===== config.mk =====
export PLATFORM = ihp-sg13g2
export DESIGN_NAME = uart_rx_stim_driver
export DESIGN_NICKNAME = d
export VERILOG_FILES = /design/src/rtl/uart_pkg.sv /design/src/rtl/sync_fifo.sv /design/src/rtl/uart_rx_stim_driver.sv
export SDC_FILE = /design/constraint.sdc
export NUM_CORES = 1
export LEC_CHECK = 0
export BUFFER_PORTS_ARGS = -buffer_cell sg13g2_buf_2
export CORE_MARGIN = 20
export CORE_UTILIZATION = 45
export CTS_CLUSTER_SIZE = 6
export DETAILED_ROUTE_END_ITERATION = 8
export PLACE_DENSITY = 0.66
export RECOVER_POWER = 100
export SLEW_MARGIN = 5
export SYNTH_ARGS = -nofsm -noshare
export SYNTH_HDL_FRONTEND = slang
export SYNTH_HIERARCHICAL = 1
export SYNTH_SLANG_ARGS = --single-unit

===== constraint.sdc =====
create_clock -name clk -period 1.3 [get_ports clk]
set_clock_uncertainty 0.1 [all_clocks]
set_input_delay 0.13 -clock clk [delete_from_list [all_inputs] [get_ports clk]]
set_output_delay 0.13 -clock clk [all_outputs]
set_load 0.03 [all_outputs]

===== src/rtl/uart_pkg.sv =====
// Shared definitions for the UART stimulus path: serialiser state encoding
// and the 8N1 line levels (start bit 0, data LSB first, one stop bit 1).
package uart_pkg;

    typedef enum logic [1:0] {
        ST_IDLE  = 2'd0,
        ST_START = 2'd1,
        ST_DATA  = 2'd2,
        ST_STOP  = 2'd3
    } tx_state_e;

    localparam logic IDLE_LEVEL = 1'b1;
    localparam logic START_BIT  = 1'b0;
    localparam logic STOP_BIT   = 1'b1;

endpackage


===== src/rtl/sync_fifo.sv =====
// Small circular-buffer FIFO with registered level/full/empty flags and a
// one-cycle overflow pulse for pushes dropped while full.
module sync_fifo #(
    parameter int N     = 8,
    parameter int DEPTH = 4
) (
    input  logic                     clk,
    input  logic                     reset,
    input  logic                     i_push,
    input  logic [N-1:0]             i_data,
    input  logic                     i_pop,
    output logic [N-1:0]             o_head,
    output logic                     o_full,
    output logic                     o_empty,
    output logic [$clog2(DEPTH):0]   o_level,
    output logic                     o_overflow
);

    localparam int AW = $clog2(DEPTH);
    localparam logic [AW:0] FULL_LEVEL = (AW+1)'(DEPTH);

    logic [N-1:0]  mem_q [DEPTH];
    logic [AW-1:0] wr_ptr_q, rd_ptr_q;
    logic [AW:0]   level_q, level_d;
    logic          full_q, empty_q, overflow_q;
    logic          do_push, do_pop;

    // A full FIFO drops the push even when a pop frees a slot on the same edge.
    assign do_push = i_push && !full_q;
    assign do_pop  = i_pop && !empty_q;

    // NOTE: every always_comb output gets a default first so no latch is inferred.
    always_comb begin
        level_d = level_q;
        if (do_push && !do_pop) begin
            level_d = level_q + 1'b1;
        end else if (!do_push && do_pop) begin
            level_d = level_q - 1'b1;
        end
    end

    // NOTE: sequential state uses non-blocking assignments only.
    always_ff @(posedge clk or negedge reset) begin
        if (!reset) begin
            wr_ptr_q   <= '0;
            rd_ptr_q   <= '0;
            level_q    <= '0;
            full_q     <= 1'b0;
            empty_q    <= 1'b1;
            overflow_q <= 1'b0;
        end else begin
            if (do_push) wr_ptr_q <= wr_ptr_q + 1'b1;
            if (do_pop)  rd_ptr_q <= rd_ptr_q + 1'b1;
            level_q    <= level_d;
            full_q     <= (level_d == FULL_LEVEL);
            empty_q    <= (level_d == '0);
            overflow_q <= i_push && full_q;
        end
    end

    // NOTE: storage is not reset; the pointers and level define which entries are valid.
    always_ff @(posedge clk) begin
        if (do_push) mem_q[wr_ptr_q] <= i_data;
    end

    assign o_head     = mem_q[rd_ptr_q];
    assign o_full     = full_q;
    assign o_empty    = empty_q;
    assign o_level    = level_q;
    assign o_overflow = overflow_q;

endmodule


===== src/rtl/uart_rx_stim_driver.sv =====
// Queues parallel bytes and serialises them as 8N1 frames on o_rx, one bit
// per TICKS_PER_BIT baud ticks, with back-to-back frames when data is waiting.
module uart_rx_stim_driver
    import uart_pkg::*;
#(
    parameter int N             = 8,
    parameter int TICKS_PER_BIT = 16,
    parameter int DEPTH         = 4
) (
    input  logic                     clk,
    input  logic                     reset,
    input  logic                     i_tick,
    input  logic [N-1:0]             i_data,
    input  logic                     i_push,
    output logic                     o_full,
    output logic [$clog2(DEPTH):0]   o_level,
    output logic                     o_overflow,
    output logic                     o_rx,
    output logic                     o_busy,
    output logic                     o_frame_done
);

    localparam int TW = (TICKS_PER_BIT > 1) ? $clog2(TICKS_PER_BIT) : 1;
    localparam int BW = (N > 1) ? $clog2(N) : 1;
    localparam logic [TW-1:0] TC_LAST = TW'(TICKS_PER_BIT - 1);
    localparam logic [BW-1:0] BI_LAST = BW'(N - 1);

    tx_state_e     state_q;
    logic [TW-1:0] tc_q;
    logic [BW-1:0] bi_q;
    logic [N-1:0]  sr_q;
    logic          rx_q, busy_q, frame_done_q;

    logic          fifo_pop, fifo_empty;
    logic [N-1:0]  fifo_head;
    logic          bit_end;

    assign bit_end = i_tick && (tc_q == TC_LAST);

    // A new frame starts on a tick from IDLE, or directly on the final stop tick.
    always_comb begin
        fifo_pop = 1'b0;
        if (!fifo_empty) begin
            case (state_q)
                ST_IDLE: fifo_pop = i_tick;
                ST_STOP: fifo_pop = bit_end;
                default: fifo_pop = 1'b0;
            endcase
        end
    end

    sync_fifo #(
        .N     (N),
        .DEPTH (DEPTH)
    ) u_fifo (
        .clk        (clk),
        .reset      (reset),
        .i_push     (i_push),
        .i_data     (i_data),
        .i_pop      (fifo_pop),
        .o_head     (fifo_head),
        .o_full     (o_full),
        .o_empty    (fifo_empty),
        .o_level    (o_level),
        .o_overflow (o_overflow)
    );

    always_ff @(posedge clk or negedge reset) begin
        if (!reset) begin
            state_q      <= ST_IDLE;
            tc_q         <= '0;
            bi_q         <= '0;
            sr_q         <= '0;
            rx_q         <= IDLE_LEVEL;
            busy_q       <= 1'b0;
            frame_done_q <= 1'b0;
        end else begin
            frame_done_q <= 1'b0;
            case (state_q)
                ST_IDLE: begin
                    if (fifo_pop) begin
                        sr_q    <= fifo_head;
                        tc_q    <= '0;
                        state_q <= ST_START;
                        rx_q    <= START_BIT;
                        busy_q  <= 1'b1;
                    end
                end
                ST_START: begin
                    if (bit_end) begin
                        tc_q    <= '0;
                        bi_q    <= '0;
                        state_q <= ST_DATA;
                        rx_q    <= sr_q[0];
                    end else if (i_tick) begin
                        tc_q <= tc_q + 1'b1;
                    end
                end
                ST_DATA: begin
                    if (bit_end) begin
                        tc_q <= '0;
                        if (bi_q == BI_LAST) begin
                            state_q <= ST_STOP;
                            rx_q    <= STOP_BIT;
                        end else begin
                            // Shift so the bit on the line is always sr_q[0].
                            bi_q <= bi_q + 1'b1;
                            sr_q <= {1'b0, sr_q[N-1:1]};
                            rx_q <= sr_q[1];
                        end
                    end else if (i_tick) begin
                        tc_q <= tc_q + 1'b1;
                    end
                end
                ST_STOP: begin
                    if (bit_end) begin
                        tc_q         <= '0;
                        frame_done_q <= 1'b1;
                        if (fifo_pop) begin
                            sr_q    <= fifo_head;
                            state_q <= ST_START;
                            rx_q    <= START_BIT;
                        end else begin
                            state_q <= ST_IDLE;
                            rx_q    <= IDLE_LEVEL;
                            busy_q  <= 1'b0;
                        end
                    end else if (i_tick) begin
                        tc_q <= tc_q + 1'b1;
                    end
                end
                default: begin
                    state_q <= ST_IDLE;
                    rx_q    <= IDLE_LEVEL;
                    busy_q  <= 1'b0;
                end
            endcase
        end
    end

    assign o_rx         = rx_q;
    assign o_busy       = busy_q;
    assign o_frame_done = frame_done_q;

endmodule


==> results.tsv, run 1 <==
metric	value	unit
crit path DAT	1340	ps
Synth cell types	32	
DP HPWL	6750	um
Worst-Margin Slew	270	ps
max-fanout violation count	1	
wl on Metal2	5060	um
top-area cell type share of the netlist area	0.517	
LEAKAGE	387	nW
RD Place Congestion	0.473	
clock latency on the worst-skew pair	330	ps
drt wl/cell	23.7	um
Root Buffer	buf_4	
PwrDens	1160	nW/um2
drt initial violations	122	
min Tclk post-route	1230	ps
post-route cell area	7020	um2
Synth Instances	295	
part of the power in registers	0.513	
WS Path Type	in2reg	
max-slew violation count	0	
final net count	403	
Comb power frac	0.288	
DR WL Metal3	4210	um
Setup-failing EPs final	0	
Sw Share	0.257	
VDD IR-drop max	12500	uV
RSZ-0062 raised after global routing	true	
status	complete, but fails checks	
startpoint types	input pin	
vias per std cell	6.22	
Reg clk slew, reported paths	30	ps
GRT Overall Usage	0.0572	
Worst slew margin	0.892	
first-pass GRT wire length	15600	um
Max Freq	0.811	GHz
HP Class	in2reg	
fraction of layout cells with a size suffix above 1	0.126	
failing checks	max-fanout violations	
final wirelength	9590	um
tap cells	0	
CTS sink count	62	
fin crit share	0.948	
Yosys warnings	4	
Worst EP required	1410	ps
Avg Inst Size Synth	19.9	um2
vias in the first global route	2595	
Pre-Repair DR Iteration Count	4	
CTS tree	done	
Post-Place Worst Slack	53.4	ps
initial core utilization	0.471	
sequential fraction of the synthesis area	0.517	
initial antenna violation count	0	
Netlist Area Pre-Place	5880	um2
die area	23800	um2
H-tree Lvls	4	
Die Width	154	um
Max-Cap Viols	0	
antenna-violating nets left	0	
Setup crit end kind	flop	
Synth Register Bits	62	
maximum clock path buffer count	2	
Fin Hold WS	47.6	ps
IO Pins	20	
chip height	154	um
Net Sw Power	0.00208	W
Final WS setup	67.7	ps
ant diodes	0	
residual DRC count	0	
clock share of power	0.199	
crit path max fanout	7	
area leader, netlist	dfrbpq_1	
fillcell total	654	
Power Internal	0.00603	W
top cells by area, synth	dfrbpq_1, mux2_1, mux4_1	
DR WL Metal4	320	um
core area	12500	um2
DP Area	6350	um2
via count	2513	
Inserted Clock Buffers	17	
grt total ovfl	0	
setup TNS	0	ps
Total Power	0.00811	W
area grow syn2layout	19.4	%
port buffer count	19	
# rows	29	
Hold Vio Cnt, Final	0	
pin count of the biggest net entering global routing	17	
## cells by family (layout without fill, tap and decap cells)
kind of cell	after synthesis	in the layout	share of synthesized area
AND/OR/NAND/NOR	114	114	0.191
flip-flops	62	62	0.517
AO/OA/AOI/OAI	41	41	0.0710
multiplexers	41	41	0.154
buffers and inverters	27	105	0.0441
XOR/XNOR	9	9	0.0222
other	1	32	0.00123
## layer usage
layer,global-route usage,share of wire,vias to the layer above
Metal1,-,-,1302
Metal2,0.145,0.53,1140
Metal3,0.0899,0.44,71
Metal4,0,0.033,0
Metal5,0,0,-
## power groups by stage
| stage | Combinational [W] | Sequential (W) | Clock [W] |
|---|---|---|---|
| floorplan | 0.00191 | 0.00408 | 0 |
| global placement | 0.00230 | 0.00417 | 0 |
| detailed placement | 0.00233 | 0.00419 | 0 |
| CTS | 0.00237 | 0.00417 | 0.00165 |
| global route | 0.00256 | 0.00424 | 0.00173 |
| finish | 0.00234 | 0.00416 | 0.00161 |
## critical path: stages
cell	delay, ps
dlygate4sd3_1	340
buf_2	90
nor2b_2	140
nand2_1	130
nor2_1	130
buf_2	190
mux2_1	190
## path summary, 6_finish.rpt
| path | from | to | slack, ps | depth (start not counted) |
|---|---|---|---|---|
| max in group asynchronous | reset | sr_q[2] | 450 | 3 |
| worst min register to register | o_busy | o_busy | 200 | 2 |
| worst min-delay path | i_tick | tc_q[1] | 50 | 4 |
| worst max-delay path | i_push | u_fifo/mem_q[3][5] | 70 | 7 |
| worst max register to register | tc_q[1] | sr_q[5] | 70 | 6 |
| min in group asynchronous | reset | bi_q[1] | 340 | 2 |
## per-stage QoR
stage | instances | util
global route | 404 | 0.563
floorplan | 326 | -
detailed placement | 357 | 0.510
finish | 404 | 0.563
CTS | 399 | 0.562
global placement | 357 | 0.510
## layout by cell type, fill, tap and decap left out, drive strengths merged, types with 11 or more instances in the layout
master  count
tiehi      32
nor2       13
dfrbpq     62
mux2       33
buf        83
nand4      18
nand2      23
nand3      14
o21ai      16
nor3       11
inv        12
and4       11
## cell type report
type                            instances  area, um2  share of cell area
Sequential cell                        62       3040               0.434
Multi-Input combinational cell        205       2580               0.368
Timing Repair Buffer                   63        608              0.0866
Clock buffer                           30        486              0.0693
Tie cell                               32        232              0.0331
Inverter                               10       54.4             0.00776
Clock inverter                          2       10.9             0.00155
## what timing repair did
item,4_1_cts,5_1_grt
hold buffers,10,0
setup buffers,0,5
endpoints found under the hold margin,36,0
resized for setup,0,4
endpoints found under the setup margin,0,10
## sequential cells by signal (all words and copies together) (netlist names)
signal	cells
o_rx	1
u_fifo/wr_ptr_q	2
u_fifo/o_full	1
u_fifo/rd_ptr_q	2
u_fifo/o_empty	1
u_fifo/mem_q	32
u_fifo/o_level	3
o_frame_done	1
u_fifo/o_overflow	1
sr_q	8
tc_q	4
state_q	2
o_busy	1
bi_q	3
## cell usage after synthesis
library cell,n
and3_1,1
nand2b_2,2
nand2_1,22
nor2_1,11
nor3_1,9
dfrbpq_1,62
xnor2_1,9
nor2b_1,7
o21ai_1,16
buf_1,7
nand2_2,1
nand3_1,14
mux2_1,33
tiehi,1
nor2b_2,3
and4_1,11
or2_1,1
a21oi_1,10
nor2_2,2
nand2b_1,3
mux4_1,8
a22oi_1,5
inv_1,10
a21o_1,10
nor4_1,2
buf_2,5
buf_8,4
and2_1,3
buf_4,1
nand4_1,18
nor3_2,2
nand3b_1,2
Power figures use the tool's default switching activity.
==> run 2, diff against run 1 <==
--- a/config.mk
+++ b/config.mk
@@ -8,6 +8,7 @@
 export BUFFER_PORTS_ARGS = -buffer_cell sg13g2_buf_2
 export CORE_MARGIN = 20
 export CORE_UTILIZATION = 45
+export CTS_BUF_LIST = sg13g2_buf_16
 export CTS_CLUSTER_SIZE = 6
 export DETAILED_ROUTE_END_ITERATION = 8
 export PLACE_DENSITY = 0.66
==> run 2 against run 1 <==
Compared with the run above: the flow still finishes with violations (max-fanout violations); global-route usage is essentially flat; worst setup slack lost 26 ps; final cell count shrank 2.2%; sequential share of layout area shrank 1.5 points; power grew 13%; clock-buffer cell count shrank 13; first-iteration DRC count shrank 6.6%; clock power grew 65%; flip-flop and latch count is the same; fmax shrank 2.1%; non-clock buffer count shrank 9; highest routed layer unchanged; sequential power is essentially flat.
==> results.tsv, run 2 (synthesis results as in run 1) <==
metric	value	unit	change
status	complete, but fails checks		unchanged
failing checks	max-fanout violations		unchanged
H-tree Lvls	4		unchanged
Hold Startpoint	i_data[4]		was i_tick
Max Freq	0.795	GHz	was 0.811 GHz
commonest non-fill, non-tap cell in the layout	dfrbpq_1		unchanged
Die Width	154	um	unchanged
IO Pins	20		unchanged
VDD IR-drop max	9130	uV	was 12500 uV
crit path max fanout	7		unchanged
worst r2r src	tc_q[3]		was tc_q[1]
Hold Vio Cnt, Final	0		unchanged
port buffer count	19		unchanged
clock latency on the worst-skew pair	210	ps	was 330 ps
DP HPWL	6750	um	unchanged
min Tclk post-route	1260	ps	was 1230 ps
antenna-violating nets left	0		unchanged
Total Power	0.00917	W	was 0.00811 W
biggest regs	u_fifo/mem_q (32), sr_q (8), tc_q (4)		unchanged
final net count	394		was 403
tap cells	0		unchanged
Setup crit end kind	flop		unchanged
startpoint types	input pin		unchanged
area grow syn2layout	23.5	%	was 19.4%
HP Class	in2reg		unchanged
maximum clock path buffer count	2		unchanged
post-route cell area	7260	um2	was 7020 um2
RSZ-0062 raised after global routing	true		unchanged
commonest non-fill, non-tap cells in the layout	dfrbpq_1, mux2_1, buf_1		was dfrbpq_1, buf_1, mux2_1
fin crit share	0.968		was 0.948
Worst Hold Depth	2		was 4
Root Buffer	buf_16		was buf_4
setup slack, reg-to-reg	60	ps	was 70 ps
initial core utilization	0.471		unchanged
setup TNS	0	ps	unchanged
placed cells	357		unchanged
CTS tree	done		unchanged
Reg clk slew, reported paths	20	ps	was 30 ps
Worst-Margin Slew	268	ps	was 270 ps
crit path DAT	1250	ps	was 1340 ps
Worst slew margin	0.893		was 0.892
WS Path Type	in2reg		unchanged
vias per std cell	6.22		about the same
RD Place Congestion	0.473		unchanged
Setup-failing EPs final	0		unchanged
r2r endpoint	u_fifo/o_level[1]		was sr_q[5]
max-fanout violation count	1		unchanged
Inserted Clock Buffers	17		unchanged
Max-Cap Viols	0		unchanged
drt initial violations	114		was 122
pin count of the biggest net entering global routing	17		unchanged
# rows	29		unchanged
residual DRC count	0		unchanged
via count	2456		was 2513
CTS sink count	62		unchanged
ant diodes	0		unchanged
GRT Overall Usage	0.0575		was 0.0572
chip height	154	um	unchanged
vias in the first global route	2542		was 2595
max-slew violation count	0		unchanged
Worst EP required	1290	ps	was 1410 ps
DP Area	6350	um2	unchanged
die area	23800	um2	unchanged
drt wl/cell	24.1	um	was 23.7 um
grt total ovfl	0		unchanged
fillcell total	633		was 654
initial antenna violation count	0		unchanged
Fin Hold WS	33.2	ps	was 47.6 ps
final cell count without fillers	395		was 404
max reg flops	32		unchanged
LEAKAGE	381	nW	was 387 nW
Hold Path End	u_fifo/mem_q[3][4]		was tc_q[1]
PwrDens	1260	nW/um2	was 1160 nW/um2
Pre-Repair DR Iteration Count	4		unchanged
final wirelength	9510	um	was 9590 um
fraction of layout cells with a size suffix above 1	0.137		was 0.126
Biggest register	u_fifo/mem_q		unchanged
reg2reg path depth	7		was 6
core area	12500	um2	unchanged
first-pass GRT wire length	15500	um	was 15600 um
## run 2: area by class of cell
type                    count  area [um2]  share of cell area
clock inverters            15        81.6              0.0112
inverters                  10        54.4             0.00750
clock buffers              17         771               0.106
flip-flops and latches     62        3040               0.419
repair buffers             54         483              0.0665
multi-input cells         205        2600               0.358
tie cells                  32         232              0.0320
## run 2: routing by layer
metal   part of all wire  routed length (um)  global-route usage
Metal2              0.55                5200               0.147
Metal3              0.43                4130              0.0899
Metal5                 0                   0                   0
Metal4             0.019                 181                   0
## run 2: how the worst max path moves through the flow
stage,start,end,slack [ps],cells past startpoint
finish,i_push,u_fifo/mem_q[3][5],40,7
global placement,state_q[1],o_rx,30,5
floorplan,tc_q[1],u_fifo/o_level[1],-20,10
detailed placement,tc_q[1],u_fifo/o_level[1],50,7
global route,tc_q[1],u_fifo/o_level[1],-10,7
CTS,tc_q[3],u_fifo/o_level[1],30,7
## run 2: critical path: stages
cell           delay, ps
dlygate4sd3_1        340
buf_2                 90
nor2b_2              140
nand2_1              150
nor2_2               120
buf_8                120
mux2_1               160
## run 2: power breakdown
group / internal (W) / switching (W)
Clock: 0.00192 / 0.000731
Combinational: 0.00127 / 0.00109
Sequential: 0.00373 / 0.000433
## run 2: through the flow
step	utilization	worst slack, ps
after floorplan	-	-20.2
after global placement	0.510	27.9
after detailed placement	0.510	53.4
after CTS	0.579	26.6
after global routing	0.582	-10.4
final	0.582	41.6
## run 2: timing repair
action | in CTS | in global routing
gates resized for setup | 0 | 4
hold endpoints to repair | 1 | 0
endpoints found under the setup margin | 0 | 6
hold buffers | 1 | 0
setup buffers | 0 | 5
